$ cat config.mk
export PLATFORM = ihp-sg13g2
export DESIGN_NAME = mem_arbiter
export DESIGN_NICKNAME = d
export VERILOG_FILES = /design/src/rtl/mem_arbiter.sv
export SDC_FILE = /design/constraint.sdc
export NUM_CORES = 1
export LEC_CHECK = 0
export ABC_AREA = 1
export BUFFER_PORTS_ARGS = -buffer_cell sg13g2_buf_4
export CORE_ASPECT_RATIO = 2
export CORE_MARGIN = 25
export CORE_UTILIZATION = 41
export CTS_BUF_LIST = sg13g2_buf_2 sg13g2_buf_4 sg13g2_buf_8
export DETAILED_ROUTE_END_ITERATION = 10
export HOLD_SLACK_MARGIN = 0.05
export PLACE_DENSITY = 0.82
export SLEW_MARGIN = 20
export SYNTH_ARGS = -nofsm -noshare
export SYNTH_HDL_FRONTEND = slang
export SYNTH_SLANG_ARGS = --single-unit
export TNS_END_PERCENT = 10
$ cat constraint.sdc
create_clock -name clk -period 4.6 [get_ports clk]
set_clock_uncertainty 0.15 [all_clocks]
set_input_delay 0.69 -clock clk [delete_from_list [all_inputs] [get_ports clk]]
set_output_delay 0.69 -clock clk [all_outputs]
set_load 0.03 [all_outputs]
$ cat src/rtl/mem_arbiter.sv
// Shares one single-ported memory between the fetch and data ports of the core.
// Two-state request/ack FSM with round-robin tie breaking and a sticky wait-timeout flag.
module mem_arbiter #(
  parameter int TIMEOUT = 255
) (
  input  logic        clk,
  input  logic        reset,
  input  logic        if_req,
  input  logic [31:0] if_addr,
  output logic [31:0] if_rdata,
  output logic        if_valid,
  input  logic        d_req,
  input  logic        d_we,
  input  logic [31:0] d_addr,
  input  logic [31:0] d_wdata,
  input  logic [3:0]  d_be,
  output logic [31:0] d_rdata,
  output logic        d_valid,
  output logic        mem_req,
  output logic        mem_we,
  output logic [31:0] mem_addr,
  output logic [31:0] mem_wdata,
  output logic [3:0]  mem_be,
  input  logic        mem_ack,
  input  logic [31:0] mem_rdata,
  output logic        stall,
  output logic        mem_err
);

  localparam logic [7:0] TO = 8'(TIMEOUT);

  typedef enum logic {IDLE, BUSY} state_t;
  typedef enum logic {OWN_I, OWN_D} owner_t;

  state_t      state_q, state_d;
  owner_t      grant_q, grant_d;
  owner_t      last_q, last_d;
  logic [7:0]  cnt_q, cnt_d;
  logic        mem_req_q, mem_req_d;
  logic        mem_we_q, mem_we_d;
  logic [31:0] mem_addr_q, mem_addr_d;
  logic [31:0] mem_wdata_q, mem_wdata_d;
  logic [3:0]  mem_be_q, mem_be_d;
  logic [31:0] if_rdata_q, if_rdata_d;
  logic        if_valid_q, if_valid_d;
  logic [31:0] d_rdata_q, d_rdata_d;
  logic        d_valid_q, d_valid_d;
  logic        mem_err_q, mem_err_d;

  logic        i_elig, d_elig;
  logic        pick_d;

  // A requester in its consume (valid) cycle must not be granted again.
  assign i_elig = if_req & ~if_valid_q;
  assign d_elig = d_req & ~d_valid_q;

  always_comb begin
    state_d     = state_q;
    grant_d     = grant_q;
    last_d      = last_q;
    cnt_d       = cnt_q;
    mem_req_d   = mem_req_q;
    mem_we_d    = mem_we_q;
    mem_addr_d  = mem_addr_q;
    mem_wdata_d = mem_wdata_q;
    mem_be_d    = mem_be_q;
    if_rdata_d  = if_rdata_q;
    if_valid_d  = 1'b0;
    d_rdata_d   = d_rdata_q;
    d_valid_d   = 1'b0;
    mem_err_d   = mem_err_q;
    pick_d      = 1'b0;

    case (state_q)
      IDLE: begin
        if (i_elig & d_elig) begin
          pick_d = (last_q == OWN_I);
          last_d = pick_d ? OWN_D : OWN_I;
        end else begin
          pick_d = d_elig;
        end
        if (i_elig | d_elig) begin
          state_d   = BUSY;
          mem_req_d = 1'b1;
          cnt_d     = 8'd0;
          if (pick_d) begin
            grant_d     = OWN_D;
            mem_we_d    = d_we;
            mem_addr_d  = d_addr;
            mem_wdata_d = d_wdata;
            mem_be_d    = d_be;
          end else begin
            grant_d     = OWN_I;
            mem_we_d    = 1'b0;
            mem_addr_d  = if_addr;
            mem_wdata_d = 32'd0;
            mem_be_d    = 4'b1111;
          end
        end
      end

      BUSY: begin
        if (mem_ack) begin
          state_d   = IDLE;
          mem_req_d = 1'b0;
          if (grant_q == OWN_I) begin
            if_rdata_d = mem_rdata;
            if_valid_d = 1'b1;
          end else begin
            d_valid_d = 1'b1;
            if (!mem_we_q) d_rdata_d = mem_rdata;
          end
        end else begin
          if (cnt_q != 8'hFF) cnt_d = cnt_q + 8'd1;
          // The access keeps waiting; the flag only reports the overrun.
          if (cnt_d >= TO) mem_err_d = 1'b1;
        end
      end

      default: state_d = IDLE;
    endcase
  end

  always_ff @(posedge clk or posedge reset) begin
    if (reset) begin
      state_q     <= IDLE;
      grant_q     <= OWN_I;
      last_q      <= OWN_I;
      cnt_q       <= 8'd0;
      mem_req_q   <= 1'b0;
      mem_we_q    <= 1'b0;
      mem_addr_q  <= 32'd0;
      mem_wdata_q <= 32'd0;
      mem_be_q    <= 4'b0000;
      if_rdata_q  <= 32'd0;
      if_valid_q  <= 1'b0;
      d_rdata_q   <= 32'd0;
      d_valid_q   <= 1'b0;
      mem_err_q   <= 1'b0;
    end else begin
      state_q     <= state_d;
      grant_q     <= grant_d;
      last_q      <= last_d;
      cnt_q       <= cnt_d;
      mem_req_q   <= mem_req_d;
      mem_we_q    <= mem_we_d;
      mem_addr_q  <= mem_addr_d;
      mem_wdata_q <= mem_wdata_d;
      mem_be_q    <= mem_be_d;
      if_rdata_q  <= if_rdata_d;
      if_valid_q  <= if_valid_d;
      d_rdata_q   <= d_rdata_d;
      d_valid_q   <= d_valid_d;
      mem_err_q   <= mem_err_d;
    end
  end

  assign mem_req   = mem_req_q;
  assign mem_we    = mem_we_q;
  assign mem_addr  = mem_addr_q;
  assign mem_wdata = mem_wdata_q;
  assign mem_be    = mem_be_q;
  assign if_rdata  = if_rdata_q;
  assign if_valid  = if_valid_q;
  assign d_rdata   = d_rdata_q;
  assign d_valid   = d_valid_q;
  assign mem_err   = mem_err_q;
  assign stall     = (if_req & ~if_valid_q) | (d_req & ~d_valid_q);

endmodule
==> results list, run 1 <==
- The flow ran to the end, but the final reports show violations.
* Violations in the final reports: max-fanout violations
- Clk pin slew, worst setup/hold paths: 0.03 ns
- Hold WS: 0.1332 ns
- At the worst endpoint, the arrival time is 2.19 ns.
- Worst-case clock buffer depth: 3
* Routed length per placed instance: 29.65 um
* Post-Layout Cell Count: 1033
* FMAX: 0.4616 GHz
- 276 I/O pins were placed.
- Path type of the worst min-delay path: flop to flop
* Post-CTS resize count: 0
* Cell leakage power: 783.8 nW
- The floorplan has 61 rows.
* RSZ-0062 raised after global routing: false
* Inserted Diodes: 0
- The number of max-slew violations in the final report was 0.
- Via count of the first global-routing pass: 5906
- Capturing element type of the critical path: flop
- HPWL after detailed placement: 25000 um
- Global-route congestion overflow total: 0
- Core Area: 26890 um^2
- Net count of the mapped netlist: 798
- Across every metal layer, demand over resource in global routing totals 0.08563.
* Part of the Yosys area used for sequential elements: 0.6404
* Post-CTS repair timing setup buffer count: 0
- Initial DRC Count: 215
- Num Clock Sinks: 148
- Post-synth design cell area: 11320 um^2
* Number of setup violations in the final report: 0
- By area the synthesized netlist is led by sg13g2_dfrbpq_1 (64%), sg13g2_nand2_1 (7.0%), sg13g2_o21ai_1 (6.2%).
* Inst Count DP: 972
* Final period demand of the worst path: 2.167 ns
- The share of synthesized area in the top cell type comes to 0.6404.
- Global-route wire length before repair: 44910 um
- At the later pin of the worst-skew pair, clock insertion delay measures 0.30 ns.
* Largest fanout on the critical path: 8
- Critical R2R Launch: state_q
* Synth warnings: 1
- Flop-to-flop setup slack: 2.72 ns
- For this design the ratio of total power to cell area is 352.7 nW/um^2.
* Startpoint class of the critical path: primary input
- Number of max-fanout violations in the final report: 1
- In this run, post-CTS hold repair placed 0 buffers.
* Largest area contributor in the netlist: sg13g2_dfrbpq_1
- The analysis attributes to net switching a power of 1.785 mW.
* Setup Total Neg Slack: 0 ns
- The initial utilization of the core area, before any placement, comes to 0.4210.
* Sw frac: 0.3021
- Summed over all layers, the routed wires come to 30630 um.
- H-Tree Depth: 5
* Maximum capacitance violations: 0
- VDD sags by at most 3671 uV.
* Number of port buffers: 275
- Counting instances, the worst hold path has a depth of 1.
- The number of cells on the worst reg-to-reg path is 8.
- Pin count of the biggest net entering global routing: 17
- Comb power frac: 0.330
* Die H: 285.0 um
- In the routed design, unresolved DRC markers number 0.
* Crit path required time: 4.62 ns
- The detailed router placed 5722 vias in this run.
* Flops & latches, synth: 148
- The most critical setup path has its startpoint at if_req.
- Final GP Congestion: 0.6106
- Worst min-delay path startpoint: last_q
- Library cells used by synthesis: 23
* TritonCTS clock tree: done
* Post-detailed-route count of antenna-violating nets: 0
- Counting every instance in the synthesized netlist gives 660.
- Internal power comes to 4.123 mW.
- In this run, CTS created clock tree buffers numbering 49.
- Area growth syn-to-layout: 47.91%
* Tapcell Cnt: 0
- The pre-antenna-repair detailed-routing pass consisted of 4 iterations.
- Terminus of the critical flop-to-flop path: if_rdata[25]
* X dimension of the die: 167.5 um
* Final cycle utilization of the critical path: 0.4710
- The path with the worst hold slack has its endpoint at last_q.
- The die covers 47750 um^2.
- Worst setup path category: primary input to flop
* Total count of hold-check failures in the final report: 0
- Vias per Instance: 5.539
- Power share of the clock group: 0.204
- The number of antenna violations at the first check in global routing was 0.
- Final nets: 1161
* Master cell of the clock root buffer: sg13g2_buf_8
- Least-Margin Pin Slew: 0.3776 ns
- Proportion of power drawn by flip-flops and latches: 0.467
- Fraction of final layout cells sized beyond drive strength 1: 0.3272
- In this run the tightest slew margin relative to its limit is 0.8494.
- Synthesized area divided by synthesized cell count: 17.16 um^2
-- logic make-up (layout without fill, tap and decap cells) --
logic type / after synthesis / count (layout) / synth area share
AO/OA/AOI/OAI: 184 / 184 / 0.1536
XOR/XNOR: 5 / 5 / 0.006410
buffers and inverters: 158 / 531 / 0.08718
flip-flops: 148 / 148 / 0.6404
AND/OR/NAND/NOR: 165 / 165 / 0.1125
-- layer usage --
metal	vias up	GRT usage	wire length [um]
Metal5	-	0	0
Metal1	2968	-	-
Metal3	118	0.1347	14060
Metal2	2636	0.2162	15980
Metal4	0	0.0007515	580
-- sequential cells by signal, summed over array words and instances (netlist names) --
name and flops:
mem_req 1, state_q 1, if_rdata 32, mem_wdata 32, grant_q 1, mem_err 1, mem_addr 32, mem_we 1
d_rdata 32, if_valid 1, d_valid 1, cnt_q 8, last_q 1, mem_be 4
-- critical path, cell delays in order --
cell	delay (ns)
sg13g2_buf_4	0.06
sg13g2_nor2b_1	0.13
sg13g2_or2_1	0.12
sg13g2_nand2_1	0.22
sg13g2_buf_1	0.20
sg13g2_buf_1	0.17
sg13g2_buf_1	0.15
sg13g2_buf_1	0.15
sg13g2_buf_1	0.14
sg13g2_a21oi_1	0.09
sg13g2_a22oi_1	0.06
-- how the worst max path moves through the flow --
stage	cells after the start	slack, ns	end
after floorplan	1	1.03	cnt_q[0]
after global placement	10	2.23	mem_wdata[24]
after detailed placement	10	2.14	mem_wdata[17]
after CTS	11	2.46	mem_addr[10]
after global routing	11	2.29	mem_addr[10]
final	11	2.43	mem_addr[10]
-- power groups by stage --
stage	registers, mW	clock network [mW]	logic (mW)
global placement	2.76	0	1.92
floorplan	3.23	0	0.517
CTS	2.76	1.22	1.97
detailed placement	2.77	0	1.97
global route	2.80	1.28	2.09
finish	2.76	1.20	1.95
-- Yosys cell counts, drive strengths merged --
library cell,instances
dfrbpq,148
inv,122
nand2,113
o21ai,77
a21oi,69
nor2,41
a22oi,37
buf,36
nor3,4
xnor2,4
nand3,3
a21o,1
and3,1
nand4,1
nor2b,1
or2,1
xor2,1
-- layout make-up --
type,count,area [um^2]
inverters,122,669.5
multi-input cells,354,3086
flip-flops and latches,148,7250
clock inverters,12,65.32
clock buffers,49,1156
fillers,1334,10150
repair buffers,348,4521
-- stage by stage --
| step | worst slack, ns | total power, mW | utilization | area [um^2] |
|---|---|---|---|---|
| finish | 2.433 | 5.908 | 0.6227 | 16750 |
| global route | 2.293 | 6.173 | 0.6227 | 16750 |
| CTS | 2.462 | 5.957 | 0.6227 | 16750 |
| detailed placement | 2.140 | 4.731 | 0.5773 | 15530 |
| global placement | 2.231 | 4.685 | 0.5773 | 15530 |
| floorplan | 1.029 | 3.743 | - | 11320 |
-- cells in the final DEF, fill, tap and decap left out, types with 4 or more instances in the layout --
cell | netlist | final
sg13g2_xnor2_1 | 4 | 4
sg13g2_buf_1 | 17 | 73
sg13g2_o21ai_1 | 77 | 77
sg13g2_inv_1 | 119 | 131
sg13g2_buf_8 | 0 | 49
sg13g2_buf_4 | 4 | 275
sg13g2_nor2_1 | 37 | 37
sg13g2_nand2_2 | 4 | 4
sg13g2_nand2_1 | 109 | 109
sg13g2_a21oi_1 | 69 | 69
sg13g2_dfrbpq_1 | 148 | 148
sg13g2_a22oi_1 | 37 | 37
sg13g2_nor2_2 | 4 | 4
Power figures use the tool's default switching activity.
==> inputs of run 2 (changes only) <==
==> constraint.sdc (replaced) <==
create_clock -name clk -period 2.1 [get_ports clk]
set_clock_uncertainty 0.15 [all_clocks]
set_input_delay 0.315 -clock clk [delete_from_list [all_inputs] [get_ports clk]]
set_output_delay 0.315 -clock clk [all_outputs]
set_load 0.03 [all_outputs]
==> results list, run 2 (synthesis results as in run 1) <==
* Final nets: 1278 (+10%)
* Largest fanout on the critical path: 8 (unchanged)
- Global-route congestion overflow total: 0 (unchanged)
- The worst register-to-register path ends at mem_addr[20].
- The power share of the clock group was 0.198 (-0.006).
* Metal4 Wirelength: 1971 um (+240%)
* X dimension of the die: 167.5 um (unchanged)
- The switching fraction of total power is 0.3096 (+0.007501).
- Initial DRC Count: 381 (+77%)
* Cell leakage power: 738.1 nW (-5.8%)
- The Metal2 routed wirelength after detailed routing came to 18750 um (+17%).
* Run status: finished, violations left
* Max-slew headroom at the worst pin: 0.8637 (+0.01429)
- Critical path's slowest cell: sg13g2_dlygate4sd3_1
- Internal power: 9.171 mW (+120%)
- The count of boundary I/O pins is 276 (unchanged).
- Number of max-fanout violations in the final report: 1 (unchanged)
- Path type of the worst min-delay path: primary input to flop
- Routed Metal3 length: 15380 um (+9.4%)
- Maximum capacitance violations: 0 (unchanged)
- The length of the first detailed-routing pass in iterations came to 5 (+1).
- FMAX: 0.5219 GHz
- The clock transition at the register clock pins on the worst setup and hold paths after CTS came to 0.03 ns (about the same).
- Critical R2R Launch: d_valid
- Worst ir drop on vdd: 7165 uV (+95%)
- The setup slack of the critical path after layout was 0.1840 ns (-2.249 ns).
* Final GP Congestion: 0.6070 (-0.59%)
* Via count of the first global-routing pass: 6596 (+12%)
* Most frequent standard cell in the layout excluding fill and tap cells: sg13g2_buf_4
- The logic depth of the worst register-to-register path is 9 (+1).
- The setup TNS after final layout came to 0 ns (unchanged).
* HPWL after detailed placement: 25370 um (+1.5%)
* Crit path required time: 2.13 ns (-2.49 ns)
* Filler cells: 1056 (-21%)
- The H-tree depth came to 5 (unchanged).
- Cell Rows: 61 (unchanged)
- STA classifies the critical path startpoint as a flop.
- Remaining routing DRC violations: 0 (unchanged)
- In this run the most critical hold path is launched from mem_rdata[14].
- Final Util: 0.6904 (+0.06767)
- The sequential fraction of design power is 0.457 (-0.010).
- Routed length per placed instance: 31.40 um (+5.9%)
* Tapcell Cnt: 0 (unchanged)
* Number of buffers inserted during clock tree synthesis: 49 (unchanged)
- The worst path needs 1.916 ns of the cycle, external delays included.
* Worst-case clock buffer depth: 3 (unchanged)
- Worst setup timing slack at the placement stage: 0.3669 ns (-1.773 ns)
- The combinational fraction of design power is 0.345 (+0.015).
- For hold timing, the worst endpoint is if_rdata[14].
- The cell family contributing the most delay on the critical path is buffers and inverters.
* Vias: 6578 (+15%)
- Dividing the final minimum period by the clock period gives 0.9124.
- The number of buffers and inverters on the critical path is 4 (-2).
- The maximum number of pins on one net before global-route repair was 17 (unchanged).
* Violations in the final reports: max-fanout violations
* Capturing element type of the critical path: flop
- Clock insertion delay at the later pin of the skew report: 0.30 ns (about the same)
* Most frequent cells in the layout: sg13g2_buf_4 (276), sg13g2_dfrbpq_1 (148), sg13g2_inv_1 (130)
- Clock tree synthesis selected as its root buffer the cell sg13g2_buf_8.
- TritonCTS clock tree: done
- The number of max-slew violations in the final report was 0 (unchanged).
- The data arrival time of the worst path is 1.95 ns (-0.24 ns).
* Effective utilization at floorplan: 0.4210 (unchanged)
- Overall Power: 13.28 mW (+120%)
- Post-CTS resize count: 0 (unchanged)
* Die footprint: 47750 um^2 (unchanged)
- Instance count along the most critical hold path: 3 (+2)
- The routed via count divided by cell count was 5.720 (+3.3%).
- Least-Margin Pin Slew: 0.3417 ns (-0.03583 ns)
- Power per unit of standard cell area: 715.4 nW/um^2 (+100%)
- RSZ-0062 raised after global routing: false
- Number of setup violations in the final report: 0 (unchanged)
- Global-route wire length before repair: 51750 um (+15%)
- The core footprint was 26890 um^2 (unchanged).
* Most Frequent Cell on Critical Path: sg13g2_buf_1
- The critical path goes through nor2_1 > or2_1 > nand2_1 > buf_2 > buf_1 > buf_1 > a21oi_1 > a22oi_1 > dlygate4sd3_1.
- Number of buffers added to fix hold violations after cts: 87 (+87)
- The count of buffers added by post-CTS timing repair for setup was 0 (unchanged).
- Compared with the post-synthesis result, the final layout area differs by 63.98%.
- The number of nets with antenna violations after detailed routing came to 0 (unchanged).
* Total count of hold-check failures in the final report: 0 (unchanged)
- Num Clock Sinks: 148 (unchanged)
* Worst path max stage delay: 0.39 ns (+0.17 ns)
* Number of port buffers: 275 (unchanged)
* Fraction of final layout cells sized beyond drive strength 1: 0.3043 (-0.02285)
- Flop-to-flop setup slack: 0.18 ns (-2.54 ns)
- Worst setup path category: flop to flop
* Inserted Diodes: 0 (unchanged)
* Net Switching: 4.112 mW (+130%)
- Die H: 285.0 um (unchanged)
* Wire length after detailed routing: 36110 um (+18%)
* Antenna violations before repair: 0 (unchanged)
* Overall fraction of global-route tracks in use: 0.09823 (+0.01261)
==> run 2: cell count changes in the layout (fill, tap and decap cells not counted), sizes merged <==
| cell | change |
|---|---|
| buf | +13 |
| dlygate4sd3 | +104 |
==> run 2: layout make-up <==
cell class	instances	area [um^2]	area share
multi-input combinational	354	3086	0.1662
clock inverter	12	65.32	0.003518
clock buffer	49	1156	0.06224
inverter	122	671.3	0.03615
timing repair buffer	465	6340	0.3414
sequential	148	7250	0.3905
==> run 2: worst register-to-register path, delay by kind of cell (launching register included) <==
| kind | cells | stage delay (ns) |
|---|---|---|
| buffers and inverters | 4 | 0.87 |
| AND/OR/NAND/NOR | 3 | 0.44 |
| flip-flops | 1 | 0.17 |
| AO/OA/AOI/OAI | 2 | 0.17 |
==> run 2: worst max path at each step <==
stage                         from           end  slack, ns  depth (start not counted)
final                      d_valid  mem_addr[20]       0.18                          9
after global routing      if_valid  mem_addr[20]       0.08                          9
after CTS                  mem_ack  if_rdata[22]       0.43                          9
after detailed placement    if_req  mem_addr[23]       0.37                          9
after global placement      if_req  mem_addr[17]       0.42                          9
after floorplan              reset      cnt_q[0]       0.14                          1
==> run 2: metrics by stage <==
stage	instances	hold slack [ns]	cell area (um^2)
final	1150	0.06925	18570
after global routing	1150	0.04996	18570
after CTS	1133	0.05093	18290
after detailed placement	985	0.1338	15650
after global placement	985	0.1234	15650
after floorplan	660	0.1104	11330
==> run 2: power groups by stage <==
stage	Sequential, mW	Clock, mW	Combinational [mW]
CTS	6.04	2.64	4.47
detailed placement	6.05	0	4.36
finish	6.07	2.63	4.59
global route	6.16	2.78	4.90
floorplan	7.04	0	1.13
global placement	6.03	0	4.26
==> run 2: routing by layer <==
| metal | part of all wire | vias to the layer above | global-route usage |
|---|---|---|---|
| Metal1 | - | 3206 | - |
| Metal2 | 0.52 | 3102 | 0.2566 |
| Metal3 | 0.43 | 268 | 0.1448 |
| Metal4 | 0.055 | 2 | 0.004885 |
| Metal5 | 0.000055 | - | 0 |
==> inputs of run 3 (changes only) <==
--- a/config.mk
+++ b/config.mk
@@ -5,7 +5,6 @@
 export SDC_FILE = /design/constraint.sdc
 export NUM_CORES = 1
 export LEC_CHECK = 0
-export ABC_AREA = 1
 export BUFFER_PORTS_ARGS = -buffer_cell sg13g2_buf_4
 export CORE_ASPECT_RATIO = 2
 export CORE_MARGIN = 25
@@ -13,7 +12,7 @@
 export CTS_BUF_LIST = sg13g2_buf_2 sg13g2_buf_4 sg13g2_buf_8
 export DETAILED_ROUTE_END_ITERATION = 10
 export HOLD_SLACK_MARGIN = 0.05
-export PLACE_DENSITY = 0.82
+export PLACE_DENSITY = 0.81
 export SLEW_MARGIN = 20
 export SYNTH_ARGS = -nofsm -noshare
 export SYNTH_HDL_FRONTEND = slang
==> results list, run 3 <==
- Num Clock Sinks: 148 (unchanged)
- Critical R2R Launch: state_q
- Largest fanout on the critical path: 8 (unchanged)
- The switching fraction of total power came to 0.2863 (-0.02322).
- The worst-case clock buffer depth was 3 (unchanged).
- Global-route congestion overflow total: 0 (unchanged)
- The total net switching power was 3.774 mW (-8.2%).
* Final GP Congestion: 0.6114 (+0.72%)
- Path type of the worst min-delay path: primary input to flop
- In this run the most critical hold path is launched from d_addr[5].
* Area fraction in compound gates after synthesis: 0.1130 (-0.04054)
- Max-slew headroom at the worst pin: 0.8846 (+0.02094)
* First-pass iteration count of the detailed router: 4 (-1)
- The share of cell area taken by muxes after synthesis is 0.09917 (+0.09917).
- Number of port buffers: 275 (unchanged)
- The site row count is 62 (+1.6%).
- Simple-Gate Fraction of Synth Area: 0.07020 (-0.04230)
* Tapcell Cnt: 0 (unchanged)
- Comb power frac: 0.344 (about the same)
- Antenna violations before repair: 0 (unchanged)
- Final cycle utilization of the critical path: 0.8749 (-0.03749)
* HPWL after detailed placement: 24530 um (-3.3%)
- The number of global-route vias before repair came to 6325 (-4.1%).
* Post-synth design cell area: 11710 um^2 (+3.4%)
- Most Frequent Cell on Critical Path: sg13g2_buf_1
- Number of setup violations in the final report: 0 (unchanged)
* Area growth syn-to-layout: 60.33%
- Clk pin slew, worst setup/hold paths: 0.03 ns (about the same)
- Most frequent cells in the layout: sg13g2_buf_4 (278), sg13g2_dfrbpq_1 (148), sg13g2_dlygate4sd3_1 (123)
- Final Util: 0.6730 (-0.01742)
- Xor-xnor portion of the synthesized cell area: 0.001240 (-0.005170)
* Pin count of the biggest net entering global routing: 17 (unchanged)
- The critical path required time is 2.13 ns (about the same).
* Capturing element type of the critical path: flop
- The sequential fraction of design power came to 0.455 (-0.002).
- Routed length per placed instance: 32.88 um (+4.7%)
* Overall fraction of global-route tracks in use: 0.09131 (-0.006919)
* Remaining routing DRC violations: 0 (unchanged)
- Synth warnings: 1 (unchanged)
- The proportion of layout cells with a drive suffix above 1 came to 0.3642 (+0.05981).
- Least-Margin Pin Slew: 0.2892 ns (-0.05251 ns)
- The biggest area contributor in the post-synthesis netlist is sg13g2_dfrbpq_1.
* CP Data Arrival Time: 1.87 ns (-0.08 ns)
* Master cell of the clock root buffer: sg13g2_buf_8
* Part of the Yosys area used for sequential elements: 0.6192 (-0.02115)
- The longest individual stage delay on the worst path came to 0.39 ns (about the same).
- The total number of vias is 5751 (-13%).
* Initial DRC Count: 209 (-45%)
- Most common cell in the synthesized netlist: sg13g2_dfrbpq_1
- Among all stages on the critical path, the largest delay is contributed by sg13g2_dlygate4sd3_1.
* Flops & latches, synth: 148 (unchanged)
* Post-detailed-route count of antenna-violating nets: 0 (unchanged)
- H-Tree Depth: 5 (unchanged)
* Vias per Instance: 5.540 (-3.1%)
- Among all flip-flop cells after synthesis, the most frequent one is sg13g2_dfrbpq_1.
- The final reports fail on max-fanout violations.
* Maximum capacitance violations: 0 (unchanged)
- The count of boundary I/O pins is 276 (unchanged).
* Number of buffers inserted during clock tree synthesis: 49 (unchanged)
- Most frequent standard cell in the layout excluding fill and tap cells: sg13g2_buf_4
* Power share of the clock group: 0.201 (+0.003)
* Clock insertion delay at the later pin of the skew report: 0.30 ns (about the same)
- The setup TNS after final layout came to 0 ns (unchanged).
- The die outline area came to 48990 um^2 (+2.6%).
- Wire length after detailed routing: 34130 um (-5.5%)
- Core Area: 27900 um^2 (+3.7%)
- Post-CTS repair timing setup buffer count: 0 (unchanged)
- RSZ-0062 raised after global routing: false
- Worst setup path category: flop to flop
- The internal power came to 9.406 mW (+2.6%).
* Die H: 289 um (+1.4%)
* Synthesized area divided by synthesized cell count: 21.61 um^2 (+26%)
- The maximum clock rate was 0.5443 GHz (+4.3%).
* Filler cells: 1086 (+2.8%)
- The number of max-slew violations in the final report is 0 (unchanged).
- The post-synth net total came to 680 (-15%).
- Number of max-fanout violations in the final report: 1 (unchanged)
* Effective utilization at floorplan: 0.4197 (-0.001290)
- Library cells used by synthesis: 31 (+35%)
- Combinational family with the most area after synthesis: compound AO/OA/AOI/OAI gates
- Global-route wire length before repair: 49110 um (-5.1%)
- The synthesized instance count was 542 (-18%).
- Worst path cell trace: buf_1 > a21o_1 > buf_2 > buf_1 > buf_1 > a21oi_2 > a22oi_1 > dlygate4sd3_1
- Inserted Diodes: 0 (unchanged)
- Final period demand of the worst path: 1.837 ns (-0.07873 ns)
- The leakage power was 805.5 nW (+9.1%).
* Leading cell types by total area after synthesis: sg13g2_dfrbpq_1 (62%), sg13g2_mux2_1 (9.9%), sg13g2_nand2_1 (4.1%)
- Top-area cell type share of the netlist area: 0.6192 (-0.02115)
- Critical path launch point: state_q
- Startpoint class of the critical path: flop
- TritonCTS clock tree: done
- Worst ir drop on vdd: 8277 uV (+16%)
* Final nets: 1166 (-8.8%)
- The areal power density over the cells came to 702.0 nW/um^2 (-1.9%).
- The width of the die is 169.5 um (+1.2%).
- The commonest cells after synthesis are sg13g2_dfrbpq_1 (148), sg13g2_inv_1 (75), sg13g2_nand2_1 (66).
- Run status: finished, violations left
* Total count of hold-check failures in the final report: 0 (unchanged)
## run 3: changes by cell type after synthesis, moves of 4 or more
cell | before | now
sg13g2_mux2_1 | 0 | 64
sg13g2_a21oi_1 | 69 | 14
sg13g2_inv_1 | 119 | 75
sg13g2_nand2_1 | 109 | 66
sg13g2_o21ai_1 | 77 | 38
sg13g2_a21oi_2 | 0 | 30
sg13g2_nor2_1 | 37 | 11
sg13g2_buf_8 | 0 | 17
sg13g2_buf_1 | 17 | 1
sg13g2_buf_2 | 15 | 5
sg13g2_a22oi_1 | 37 | 32
sg13g2_buf_16 | 0 | 4
sg13g2_xnor2_1 | 4 | 0
## run 3: logic make-up (layout without fill, tap and decap cells)
kind of cell	after synthesis	count (layout)
DFF	148	148
AOI/OAI and AO/OA	119	119
buffers and inverters	109	605
and+or+nand+nor	101	101
muxes	64	64
xor gates and xnor gates	1	1
## run 3: timing repair
item | in CTS | in global routing
endpoints found under the hold margin | 127 | 6
hold buffers | 118 | 5
gates resized for setup | 0 | 0
## run 3: worst paths after layout
check | cells after the start | slack, ns | endpoint
min | 3 | 0.07 | mem_addr[5]
min in group asynchronous | 2 | 0.13 | d_rdata[23]
max in group asynchronous | 5 | 1.07 | d_rdata[29]
max | 8 | 0.26 | mem_addr[27]
min reg2reg | 1 | 0.13 | last_q
max reg2reg | 8 | 0.26 | mem_addr[27]
## run 3: per-stage QoR
stage / setup slack [ns] / cell area, um^2 / instances / hold slack [ns] / power (mW)
6_report: 0.2627 / 18780 / 1038 / 0.06856 / 13.18
2_1_floorplan: 0.1396 / 11710 / 542 / 0.1060 / 8.207
5_1_grt: 0.1569 / 18780 / 1038 / 0.04960 / 13.69
3_5_place_dp: 0.5323 / 15550 / 854 / 0.1242 / 10.12
3_3_place_gp: 0.5544 / 15550 / 854 / 0.1237 / 10.05
4_1_cts: 0.3101 / 18690 / 1033 / 0.05006 / 13.08
## run 3: cell type report
type / count / area [um^2] / area share
multi-input combinational: 285 / 3322 / 0.1769
sequential: 148 / 7250 / 0.3862
clock inverter: 12 / 65.32 / 0.003479
timing repair buffer: 468 / 6565 / 0.3496
clock buffer: 49 / 1156 / 0.06156
inverter: 76 / 417.3 / 0.02223
## run 3: power by group through the flow
stage               combinational, mW  clock, mW  sequential [mW]
floorplan                        1.23          0             6.98
global placement                 4.07          0             5.98
global route                     4.79       2.81             6.10
finish                           4.53       2.65             6.00
detailed placement               4.12          0             5.99
CTS                              4.46       2.65             5.98
## run 3: metal layers
layer	vias up	part of all wire	track usage	routed length (um)
Metal5	-	0	0	0
Metal4	0	0.011	0.0005411	364
Metal3	71	0.49	0.1580	16830
Metal2	2771	0.50	0.2114	16940
Metal1	2909	-	-	-
## run 3: worst max-delay path: cells and delay by family (launching register included)
kind	cells	cell delay [ns]
buffers and inverters	5	1.06
AO/OA/AOI/OAI	3	0.29
flip-flops	1	0.21
